===== src/rtl/arb_pkg.sv =====
// Shared types and constants for the 8-way round-robin arbiter.
// Holds the requester count, index width, FSM encoding and a decode helper.
package arb_pkg;

    localparam int NREQ = 8;
    localparam int IDXW = 3;

    typedef enum logic {
        IDLE  = 1'b0,
        GRANT = 1'b1
    } arb_state_t;

    function automatic logic [NREQ-1:0] idx2hot(input logic [IDXW-1:0] idx);
        logic [NREQ-1:0] v;
        v = '0;
        v[idx] = 1'b1;
        return v;
    endfunction

endpackage


===== src/rtl/rr_pick8.sv =====
// Combinational round-robin pick: first set req bit at or after ptr (mod 8).
// Ports: req[7:0], ptr[2:0] in; found, idx[2:0] out.
module rr_pick8
    import arb_pkg::*;
(
    input  logic [NREQ-1:0] req,
    input  logic [IDXW-1:0] ptr,
    output logic            found,
    output logic [IDXW-1:0] idx
);

    logic [NREQ-1:0] rot;
    logic [IDXW-1:0] off;

    // Rotate so that requester ptr lands on bit 0.
    assign rot = NREQ'({req, req} >> ptr);

    // Lowest set bit of the rotated vector wins.
    always_comb begin
        off   = '0;
        found = 1'b0;
        for (int k = NREQ - 1; k >= 0; k--) begin
            if (rot[k]) begin
                off   = IDXW'(k);
                found = 1'b1;
            end
        end
    end

    assign idx = ptr + off;

endmodule


===== src/rtl/rr_arbiter_8.sv =====
// Round-robin arbiter for 8 requesters with registered one-hot grant and hold timeout.
// Ports: clk, rst_n, en, req[7:0], done in; gnt[7:0], gnt_idx[2:0], gnt_valid, timeout out.
module rr_arbiter_8
    import arb_pkg::*;
#(
    parameter int MAX_HOLD = 16,
    parameter int HOLD_EN  = 1
) (
    input  logic            clk,
    input  logic            rst_n,
    input  logic            en,
    input  logic [NREQ-1:0] req,
    input  logic            done,
    output logic [NREQ-1:0] gnt,
    output logic [IDXW-1:0] gnt_idx,
    output logic            gnt_valid,
    output logic            timeout
);

    localparam logic [7:0] HOLD_LAST = 8'(MAX_HOLD - 1);

    arb_state_t      state_q, state_d;
    logic [IDXW-1:0] ptr_q, ptr_d;
    logic [IDXW-1:0] idx_q, idx_d;
    logic [7:0]      cnt_q, cnt_d;
    logic [NREQ-1:0] gnt_q, gnt_d;
    logic            to_q, to_d;

    logic            found;
    logic [IDXW-1:0] pick;
    logic            expire;
    logic            rel;

    rr_pick8 u_pick (
        .req   (req),
        .ptr   (ptr_q),
        .found (found),
        .idx   (pick)
    );

    assign expire = (HOLD_EN != 0) && (cnt_q == HOLD_LAST);
    assign rel    = done || !req[idx_q];

    always_comb begin
        state_d = state_q;
        ptr_d   = ptr_q;
        idx_d   = idx_q;
        cnt_d   = cnt_q;
        gnt_d   = gnt_q;
        to_d    = 1'b0;
        unique case (state_q)
            IDLE: begin
                if (en && found) begin
                    state_d = GRANT;
                    idx_d   = pick;
                    gnt_d   = idx2hot(pick);
                    cnt_d   = '0;
                end
            end
            GRANT: begin
                if (rel || expire) begin
                    state_d = IDLE;
                    gnt_d   = '0;
                    ptr_d   = idx_q + IDXW'(1);
                    // Timeout flags only a release forced by the hold limit.
                    to_d    = expire && !rel;
                end else begin
                    cnt_d = cnt_q + 8'd1;
                end
            end
            default: state_d = IDLE;
        endcase
    end

    always_ff @(posedge clk or negedge rst_n) begin
        if (!rst_n) begin
            state_q <= IDLE;
            ptr_q   <= '0;
            idx_q   <= '0;
            cnt_q   <= '0;
            gnt_q   <= '0;
            to_q    <= 1'b0;
        end else begin
            state_q <= state_d;
            ptr_q   <= ptr_d;
            idx_q   <= idx_d;
            cnt_q   <= cnt_d;
            gnt_q   <= gnt_d;
            to_q    <= to_d;
        end
    end

    assign gnt       = gnt_q;
    assign gnt_idx   = idx_q;
    assign gnt_valid = (state_q == GRANT);
    assign timeout   = to_q;

endmodule

===== config.mk =====
export PLATFORM = ihp-sg13g2
export DESIGN_NAME = rr_arbiter_8
export DESIGN_NICKNAME = d
export VERILOG_FILES = /design/src/rtl/arb_pkg.sv /design/src/rtl/rr_pick8.sv /design/src/rtl/rr_arbiter_8.sv
export SDC_FILE = /design/constraint.sdc
export NUM_CORES = 1
export LEC_CHECK = 0
export BUFFER_PORTS_ARGS = -buffer_cell sg13g2_buf_2
export CAP_MARGIN = 25
export CORE_AREA = 18 18 98 101
export CTS_BUF_LIST = sg13g2_buf_2 sg13g2_buf_4 sg13g2_buf_8
export DETAILED_ROUTE_END_ITERATION = 7
export DIE_AREA = 0 0 116 119
export PLACE_DENSITY = 0.88
export SYNTH_ARGS = -nofsm -noshare
export SYNTH_HDL_FRONTEND = slang
export SYNTH_HIERARCHICAL = 1
export SYNTH_SLANG_ARGS = --single-unit

===== constraint.sdc =====
create_clock -name clk -period 2.2 [get_ports clk]
set_input_delay 0.11 -clock clk [delete_from_list [all_inputs] [get_ports clk]]
set_output_delay 0.11 -clock clk [all_outputs]
set_load 0.05 [all_outputs]

* After elaboration in Yosys (flattened, before gate mapping)
Cells that the tools add are included.
** Storage, ports and cells
- Logic and storage cells :: 60
- Output and inout port bits :: 13
- Bits of input ports :: 12
- Register bits :: 24
** Cells by class
- Bitwise gates (word level) :: 1
- Eq/ne operators :: 4
- Add/sub/neg operators :: 3
- Muxes and demuxes :: 31
- Magnitude comparators :: 3
- Reductions and logical operators :: 11
- Shifts and indexed selects :: 1
** Operators by type and width (number)
- $mux W8 :: 4
- $pmux W8 S2 :: 2
- $mux W3 :: 8
- $shr A16 B3 Y8 :: 1
- $mux W1 :: 14
- $add A8 B1 Y8 const B :: 1
- $eq A8 B4 Y1 const B :: 1
- $lt A3 B4 Y1 const B :: 2
- $reduce_and A2 Y1 :: 4
- $ne A2 B2 Y1 const B :: 2
- $add A3 B1 Y3 const B :: 1
- $add A3 B3 Y3 :: 1
- $bmux W1 S3 :: 1
- $demux W1 S3 :: 1
- $ge A3 B1 Y1 const B :: 1
- $logic_and A1 B1 Y1 :: 3
- $logic_not A1 Y1 :: 2
- $logic_or A1 B1 Y1 :: 2
- $ne A2 B1 Y1 const B :: 1
- $pmux W1 S2 :: 1
- $not A1 Y1 :: 1

* Depth between registers and ports, before layout
Gate-level depths: netlist of run 1.
- Word-level depth :: 16
- Mapped depth :: 15
- Mapped depth without buffers :: 11

* By module
The synthesis of run 1 kept the hierarchy.
** By module, submodules not included
- rr_arbiter_8 :: area each 2612.7 um2, seq. area each 1175.7 um2, times used 1, cells each 155
- rr_pick8 :: area each 1249.9 um2, seq. area each 0.0 um2, times used 1, cells each 106

* Worst setup path after synthesis of run 1
OpenSTA, ideal clock, no wires.
- Path type :: reg2reg
- Start :: reg ptr_q[1]
- End :: reg gnt_q[4], in the netlist gnt[4]
- Clock period less this slack :: 1745 ps
- Setup slack :: 455 ps
- Library setup time :: 125 ps
- Stages on the path, launching flop included :: 13
- Data required time :: 2075 ps
- Arrival :: 1620 ps
- Path buffers :: 1
- Cell sequence :: dfrbpq_1 > buf_16 > nor2b_2 > a22oi_1 > mux4_1 > a221oi_1 > nand2_1 > a21oi_2 > xnor2_1 > inv_1 > nor4_1 > a21oi_1 > a21oi_1
** Between the ends
- Word-level cells in the longest chain between the ends :: 16
- Elaborated cells between the ends (all ways) :: 28
- Those cells by class :: add/sub (1); order compare (2); eq/ne (1); shift (1); mux (20); reduce/logical (3)
** RTL lines
- start, declared :: line rr_arbiter_8.sv:23 : logic [IDXW-1:0] ptr_q, ptr_d;
- start signal, assigned :: line rr_arbiter_8.sv:85 : ptr_q <= ptr_d;
- $shr A16 B3 Y8 :: line rr_pick8.sv:16 : assign rot = NREQ'({req, req} >> ptr);
- $mux W3 (8 in a row) :: line rr_pick8.sv:23 : if (rot[k]) begin
- $add A3 B3 Y3 * :: line rr_pick8.sv:30 : assign idx = ptr + off;
- via pick[2] :: line rr_arbiter_8.sv:30 : logic [IDXW-1:0] pick;
- $lt A3 B4 Y1 (not written as such) / $ge A3 B1 Y1 (equally long branches) :: line arb_pkg.sv:16 : v[idx] = 1'b1;
- $logic_and A1 B1 Y1 (not written as such) :: line arb_pkg.sv:16
- $mux W1 (not written as such) :: line arb_pkg.sv:16
- $demux W1 S3 * :: line arb_pkg.sv:16
- $mux W8 * :: line rr_arbiter_8.sv:53 : if (en && found) begin
- $pmux W8 S2 * :: line rr_arbiter_8.sv:51 : unique case (state_q)
- end signal, assigned :: line rr_arbiter_8.sv:88 : gnt_q <= gnt_d;
- end, declared :: line rr_arbiter_8.sv:26 : logic [NREQ-1:0] gnt_q, gnt_d;
The timed path passes the listed nets; every way through them passes the cells marked *. The select of a mux whose other input is x is not followed.
A chain may end at the register's enable or synchronous reset.

* Worst setup path after layout of run 1
Same ends and word-level chain as after synthesis.

==> results_dict.tcl, run 1 <==
set metrics [dict create \
    synth_cells 261 \
    post_synth_xor_area_fraction_pct 2.25 \
    pin_count 25 \
    die_width_um 116 \
    crit_path_capture "gnt[4]" \
    timing.final.crit_period_ns 2.11 \
    synth_area_per_cell_um2 14.8 \
    timing.critical_path.arrival_ns 2.18 \
    ff2ff_setup_slack_ns 0.09 \
    synth_simple_gate_area_share_pct 28.5 \
    critical_path.max_fanout 8 \
    n_antenna_cell 0 \
    wire_length_of_the_first_global_routing_pass_mm 11.7 \
    grt_start_max_net_pins 9 \
    r2r-end "gnt[4]" \
    grt_antenna_before_repair 0 \
    final_layout_size_suffix_gt1_share_pct 16.4 \
    status "complete, no violations" \
    post-dp-hpwl_mm 5.48 \
    tritoncts "built" \
    fp-row-count 21 \
    dominantRegCellSynth "dfrbpq_1" \
    leakage_uw 0.165 \
    cts.clk_slew.worst_paths_ns 0.05 \
    detail_route.iter0.violations 105 \
    buffer_ports.inserted 24 \
    core_occupancy_in_the_finished_layout_pct 64.0 \
    grt_util_all_layers_pct 7.18 \
    final.setup_skew_ns 0.00448 \
    core_region_area_mm2 0.00633 \
    final_common_cell "buf_2" \
    dr_wl_metal3_mm 3.04 \
    gp_congestion 0.474 \
    setup_violations 0 \
    min-delay-path-class "input pin to async pin" \
    synth_compound_area_share_pct 16.4 \
    drt-pass1-iter-count 4 \
    pin_slew_with_the_least_headroom_to_its_limit_ns 0.272 \
    yosys_warnings 4 \
    worstPathRequired_ns 2.27 \
    clkSinkCount 24 \
    well_tap_count 0 \
    critPathLaunch "ptr_q[1]" \
    layout_common_cells "buf_2, inv_1, dfrbpq_1" \
    crit_path_start_kind "flop" \
    worst_ir_drop_vdd_mv 8.68 \
    unique_cell_type_count_in_the_yosys_netlist 39 \
    cts.htree.levels 2 \
    wl_metal4_um 360 \
    clock_root_buffer "buf_4" \
    grt_pass1_vias 1967 \
    areaGrowthSynthToFinish_pct 4.79 \
    chipHeight_um 119 \
    worst_skew_pair.late_latency_ns 0.19 \
    r2r-start "ptr_q[1]" \
    max_slew_margin_pct 89.2 \
    synthesis.nets 273 \
    avgRoutedWirePerCell_um 23.9 \
    fmaxAchievable_ghz 0.475 \
    floorplan_die_area_mm2 0.0138 \
    drtAntennaViolNets 0 \
    synth.ff_latch_count 24 \
    power_per_cell_area_mw_per_mm2 607 \
    hold_fails_final_rpt 0 \
    vias 2074 \
    worst_setup_path_type "flop to flop" \
    timing.max_cap.violations 0 \
    cts_buffers 5 \
    yosysSeqAreaShare_pct 30.4 \
    postLayoutCellArea_mm2 0.00405 \
    overflow 0 \
    initial_core_util_pct 61.1 \
    finalSetupTns_ns 0 \
    combinational_family_with_the_most_area_after_synthesis "simple AND/OR/NAND/NOR gates" \
    wl_metal2_mm 3.75 \
    finalCritPeriodShare_pct 95.7 \
    fanout_violations 0 \
    max-clock-path-buffers 2 \
    netlist_area_mm2 0.00386 \
    cts_hold_buffers 0 \
    slew_violations 0 \
    setup.worst_path.end_class "flop" \
    drc_errors 0 \
    place_area_mm2 0.00393 \
    post_route_wl_mm 7.15 \
    design.final.nets 313 \
    routed_via_density 6.94 \
    synthMuxAreaShare_pct 10.2 \
    r2r.worst_path.cells 13 \
]
## per-layer routing
layer / global-route usage, % / part of all wire (%)
Metal5: 0 / 0
Metal4: 0.105 / 5.0
Metal2: 19.2 / 52
Metal3: 10.6 / 42
## where the power goes
part           switching, uW  total (uW)  internal (uW)
logic                    825        1390            561
registers                108         895            787
clock network           91.6         176           83.9
total                   1020        2460           1430
## stage by stage
step	cells	hold slack, ns	setup slack (ns)	power, uW
floorplan	261	0.207	0.455	2070
global placement	289	0.281	0.225	2180
detailed placement	289	0.283	0.139	2210
CTS	294	0.0815	0.112	2390
global route	299	0.0764	-0.0670	2610
finish	299	0.0857	0.0936	2460
## sequential cells by signal, summed over array words and instances, names as in the netlist
name       cells
cnt_q          8
gnt            8
gnt_idx        3
ptr_q          3
gnt_valid      1
timeout        1
## final cells by class
cell class,instances,area (um2)
repair buffers,51,435
inverters,26,143
flip-flops and latches,24,1180
multi-input cells,193,2220
fillers,317,2280
clock buffers,5,72.6
## worst min-delay path by stage
stage	from	to	slack, ns	cells after the start
after floorplan	rst_n	cnt_q[0]	0.21	0
final	rst_n	gnt[6]	0.09	1
after CTS	rst_n	gnt[6]	0.08	1
after detailed placement	rst_n	gnt[6]	0.28	1
after global placement	rst_n	gnt[6]	0.28	1
after global routing	rst_n	gnt[6]	0.08	1
## what timing repair did
item / CTS / global route
setup buffers: 0 / 5
endpoints found under the setup margin: 0 / 8
gates resized for setup: 0 / 1
## synthesized netlist by cell type, types with 4 or more instances
cell type	instances	area, um2
nor3_1	5	45.4
nor2_1	8	58.1
nor2b_1	7	63.5
a21oi_1	21	191
a22oi_1	8	86.8
buf_8	5	118
buf_4	5	72.6
nand4_1	4	43.5
or3_1	6	76.2
mux2_1	11	200
or2_1	5	45.4
buf_1	5	36.3
inv_1	25	136
a21o_1	4	50.8
mux2_2	4	79.8
and4_1	8	116
a221oi_1	10	145
xnor2_1	5	72.6
o21ai_1	13	118
nand2_1	16	116
nand2b_1	5	45.4
dfrbpq_1	24	1180
nor4_1	14	152
and2_1	8	72.6
nand3_1	12	109
## worst max-delay path, stage by stage, from the launching register on
cell and delay (ns):
dfrbpq_1 0.29, buf_8 0.13, nor2b_1 0.13, a22oi_1 0.10, mux4_1 0.24, a221oi_1 0.17, buf_2 0.14, nand2_1 0.08
a21oi_2 0.08, xnor2_1 0.22, inv_1 0.12, nor4_1 0.17, a21oi_1 0.06, a21oi_1 0.06
## kinds of logic after synthesis
kind of cell | after synthesis
DFF | 24
AOI/OAI and AO/OA | 59
xor gates and xnor gates | 6
and+or+nand+nor | 110
muxes | 18
buffers and inverters | 44
No activity file was read; power rests on OpenSTA's default activity.
==> run 2: changes to the inputs <==
PLACE_DENSITY = 0.83   (was 0.88)
==> run 2 against run 1 <==
Against the previous run:
- sequential share of layout area is 0.32 points higher
- first-iteration DRC count is 69% higher
- largest cell class unchanged
- fmax grew 4.6%
- sequential power shrank 0.6%
- total power decreased by 2.3%
- core utilization decreased by 0.69 points
- design area decreased by 1.1%
- die area did not move
==> results_dict.tcl, run 2 (synthesized netlist as in run 1, its figures left out) <==
set metrics [dict create \
    status "complete, no violations" \
    crit_path_start_kind "flop" \
    rsz_0062_raised_after_global_routing "false" \
    floorplan_die_area_mm2 0.0138 \
    buffer_ports.inserted 24 \
    power_per_cell_area_mw_per_mm2 599 \
    pin_slew_with_the_least_headroom_to_its_limit_ns 0.280 \
    routed_via_density 6.91 \
    drc_errors 0 \
    hold-worst-slack_ns 0.267 \
    wl_metal2_mm 3.80 \
    drtAntennaViolNets 0 \
    min-delay-path-class "input pin to flop" \
    overflow 0 \
    dr_wl_metal3_mm 3.10 \
    clock_power_share_pct 7.4 \
    die_width_um 116 \
    dp_slack_ns 0.197 \
    fmaxAchievable_ghz 0.497 \
    timing.critical_path.arrival_ns 2.09 \
    final_common_cell "buf_2" \
    slew_violations 0 \
    r2r-start "ptr_q[1]" \
    core_region_area_mm2 0.00633 \
    timing.max_cap.violations 0 \
    layout_common_cells "buf_2, inv_1, dfrbpq_1" \
    worst_setup_path_type "flop to flop" \
    grt_pass1_vias 1933 \
    clkSinkCount 24 \
    fp-row-count 21 \
    power.net_switching_uw 1000 \
    max-clock-path-buffers 2 \
    areaGrowthSynthToFinish_pct 3.66 \
    wire_length_of_the_first_global_routing_pass_mm 11.5 \
    worstPathRequired_ns 2.27 \
    post-dp-hpwl_mm 5.46 \
    cts_hold_buffers 0 \
    worst_skew_pair.late_latency_ns 0.20 \
    cts_buffers 5 \
    cts.htree.levels 2 \
    hold_fails_final_rpt 0 \
    leakage_uw 0.162 \
    timing.final.crit_period_ns 2.01 \
    wl_metal4_um 328 \
    finalCritPeriodShare_pct 91.5 \
    intPower_uw 1400 \
    pin_count 25 \
    finalWorstSetupSlack_ns 0.186 \
    chipHeight_um 119 \
    cts.clk_slew.worst_paths_ns 0.04 \
    post_route_wl_mm 7.25 \
    final.setup_skew_ns 0.00482 \
    avgRoutedWirePerCell_um 24.5 \
    design.final.nets 310 \
    holdCritStartpoint "done" \
    n_antenna_cell 0 \
    grt_util_all_layers_pct 7.26 \
    switching_share_pct 41.8 \
    power.share.combinational_pct 55.5 \
    max_slew_margin_pct 88.9 \
    critical_path.max_fanout 8 \
    finalSetupTns_ns 0 \
    detail_route.iter0.violations 177 \
    seq_power_share_pct 37.1 \
    well_tap_count 0 \
    gp_congestion 0.492 \
    fanout_violations 0 \
    drt-pass1-iter-count 4 \
    critPathLaunch "ptr_q[1]" \
    grt_start_max_net_pins 9 \
    final_layout_size_suffix_gt1_share_pct 15.5 \
    worst_ir_drop_vdd_mv 5.69 \
    setup.worst_path.end_class "flop" \
    initial_core_util_pct 61.1 \
    final_cells 296 \
    dp.cells 287 \
    setup_violations 0 \
    grt_antenna_before_repair 0 \
    vias 2046 \
    tritoncts "built" \
    clock_root_buffer "buf_4" \
]
## run 2: power groups by stage
stage	registers (uW)	logic [uW]	clock network (uW)
final	890	1330	178
after global routing	908	1450	196
after CTS	889	1290	184
after detailed placement	898	1280	0
after global placement	894	1270	0
after floorplan	1010	1070	0
## run 2: stage by stage
| stage | area (um2) | power [uW] | utilization (%) |
|---|---|---|---|
| final | 4000 | 2400 | 63.3 |
| after global routing | 4000 | 2550 | 63.3 |
| after CTS | 3970 | 2360 | 62.8 |
| after detailed placement | 3900 | 2180 | 61.7 |
| after global placement | 3900 | 2160 | 61.7 |
| after floorplan | 3860 | 2070 | - |
## run 2: final cells by class
cell class / count / area, um2
timing repair buffer: 48 / 396
sequential: 24 / 1180
fill: 338 / 2320
clock buffer: 5 / 72.6
inverter: 26 / 143
multi-input combinational: 193 / 2220
## run 2: worst paths after layout
path	to	slack [ns]	depth (start not counted)
max	gnt[0]	0.19	12
max reg2reg	gnt[0]	0.19	12
min	timeout	0.27	5
min reg2reg	gnt[6]	0.32	2
min in group asynchronous	cnt_q[1]	0.35	2
max in group asynchronous	gnt_idx[0]	1.82	2
## run 2: repair_timing
| action | CTS | global route |
|---|---|---|
| setup buffers | 0 | 4 |
| resized for setup | 0 | 1 |
| endpoints found under the setup margin | 0 | 5 |
## run 2: routing by layer
layer   part of all wire, %  global-route usage, %
Metal2                   52                   19.4
Metal3                   43                   10.9
Metal4                  4.5                      0
Metal5                 0.22                      0
## run 2: worst max-delay path, cell delays in order (launching register included)
cell      delay, ns
dfrbpq_1       0.25
buf_1          0.21
nand3b_1       0.12
o21ai_1        0.06
or4_1          0.22
a221oi_1       0.23
buf_1          0.13
xnor2_1        0.08
xnor2_1        0.12
buf_1          0.14
nor4_1         0.20
a21oi_1        0.07
a21oi_1        0.07
==> run 3: changes to the inputs <==
BUFFER_PORTS_ARGS = unset   (was -buffer_cell sg13g2_buf_2)
CORE_AREA = 18 18 97 100   (was 18 18 98 101)
DIE_AREA = 0 0 115 118   (was 0 0 116 119)
DONT_BUFFER_PORTS = 1   (was unset)
GPL_TIMING_DRIVEN = 1   (was unset)
PLACE_DENSITY = 0.8   (was 0.83)
==> run 3 against run 2 <==
Against the previous run:
- combinational power down 17%
- cell count down 9.5%
- sequential share of layout area up 1.9 points
- highest routed layer is now Metal4
==> results_dict.tcl, run 3 (synthesized netlist as in run 1, its figures left out) <==
set metrics [dict create \
    status "complete, no violations" \
    core_region_area_mm2 0.00625 \
    grt_start_max_net_pins 25 \
    clkSinkCount 24 \
    worst_setup_path_type "flop to flop" \
    overflow 0 \
    final_layout_size_suffix_gt1_share_pct 8.58 \
    cts.clk_slew.worst_paths_ns 0.05 \
    rsz_0062_raised_after_global_routing "false" \
    well_tap_count 0 \
    pin_count 25 \
    drtAntennaViolNets 0 \
    areaGrowthSynthToFinish_pct -2.68 \
    gp_congestion 0.509 \
    critical_path.max_fanout 8 \
    max-clock-path-buffers 2 \
    final_common_cell "inv_1" \
    buffer_ports.inserted 0 \
    timing.critical_path.arrival_ns 2.04 \
    pin_slew_with_the_least_headroom_to_its_limit_ns 0.358 \
    nFillCells 345 \
    hold-worst-slack_ns 0.0142 \
    worstPathRequired_ns 2.27 \
    initial_core_util_pct 61.8 \
    post_route_wl_mm 6.96 \
    wire_length_of_the_first_global_routing_pass_mm 11.3 \
    ff_latch_area_mm2 0.00118 \
    slew_violations 0 \
    critical_path.max_stage_delay_ns 0.24 \
    fp-row-count 21 \
    cp_num_buf_inv 2 \
    slowest_stage "mux4_1" \
    power_per_cell_area_mw_per_mm2 618 \
    setup_violations 0 \
    max_slew_margin_pct 85.7 \
    tritoncts "built" \
    cts_buffers 5 \
    timing.final.crit_period_ns 1.97 \
    setup.worst_path.end_class "flop" \
    worst_skew_pair.late_latency_ns 0.19 \
    fanout_violations 0 \
    cp_cell_sequence "buf_1 > nor2b_1 > a22oi_1 > mux4_1 > a221oi_1 > xnor2_1 > xnor2_1 > buf_1 > and4_1 > a21oi_1 > a21oi_1" \
    floorplan_die_area_mm2 0.0136 \
    hold_fails_final_rpt 0 \
    drt-pass1-iter-count 4 \
    vias 1927 \
    chipHeight_um 118 \
    n_antenna_cell 0 \
    drc_errors 0 \
    worst_ir_drop_vdd_mv 4.83 \
    wl_metal4_um 368 \
    leakage_uw 0.171 \
    crit_path_start_kind "flop" \
    final.setup_skew_ns 0.00598 \
    grt_util_all_layers_pct 7.33 \
    routed_via_density 7.19 \
    finalSetupTns_ns 0 \
    grt_pass1_vias 1860 \
    detail_route.iter0.violations 141 \
    post-dp-hpwl_mm 5.28 \
    wl_metal2_mm 3.84 \
    avgRoutedWirePerCell_um 26.0 \
    die_width_um 115 \
    finalCritPeriodShare_pct 89.4 \
    grt_antenna_before_repair 0 \
    timing.max_cap.violations 0 \
    fmaxAchievable_ghz 0.508 \
    min-delay-path-class "input pin to async pin" \
    design.final.nets 282 \
    layout_common_cells "inv_1, dfrbpq_1, a21oi_1" \
    multi_input_comb_area_mm2 0.00222 \
    clock_root_buffer "buf_4" \
    cts.htree.levels 2 \
    cts_hold_buffers 0 \
    dr_wl_metal3_mm 2.75 \
    cp_top_family "compound AO/OA/AOI/OAI gates" \
]
run 3: cell type report:
cell class	count	area share, %
multi-input combinational	193	59.0
sequential	24	31.3
timing repair buffer	20	4.01
inverter	26	3.81
clock buffer	5	1.93
run 3: layer usage:
| layer | GRT usage, % | vias to the layer above | share of wire (%) |
|---|---|---|---|
| Metal3 | 10.6 | 68 | 40 |
| Metal4 | 0.442 | 0 | 5.3 |
| Metal1 | - | 985 | - |
| Metal5 | 0 | - | 0 |
| Metal2 | 19.2 | 874 | 55 |
run 3: final timing paths:
kind                               start  endpoint  slack [ns]  cells after the start
worst max-delay path            ptr_q[1]    gnt[2]        0.23                     11
worst min-delay path               rst_n  cnt_q[0]        0.01                      0
worst max register to register  ptr_q[1]    gnt[2]        0.23                     11
worst min register to register  cnt_q[0]  cnt_q[0]        0.39                      1
max in group asynchronous          rst_n   timeout        2.16                      0
min in group clk                    done   timeout        0.19                      4
run 3: through the flow:
stage | worst slack (ns) | util, % | power [uW] | cell area, um2 | cells
2_1_floorplan | 0.455 | - | 2070 | 3860 | 261
3_3_place_gp | 0.237 | 58.7 | 2100 | 3670 | 261
3_5_place_dp | 0.189 | 58.7 | 2110 | 3670 | 261
4_1_cts | 0.172 | 59.9 | 2300 | 3740 | 266
5_1_grt | 0.0454 | 60.2 | 2470 | 3760 | 268
6_report | 0.233 | 60.2 | 2320 | 3760 | 268
run 3: report_power, final:
group / switching (uW) / total [uW] / internal (uW)
Clock: 96.0 / 180 / 84.0
Combinational: 637 / 1110 / 477
Sequential: 240 / 1030 / 787
run 3: what timing repair did:
| action | 4_1_cts | 5_1_grt |
|---|---|---|
| setup buffers | 0 | 2 |
| setup endpoints to repair | 0 | 5 |
| resized for setup | 0 | 1 |
| hold endpoints to repair | 0 | 0 |
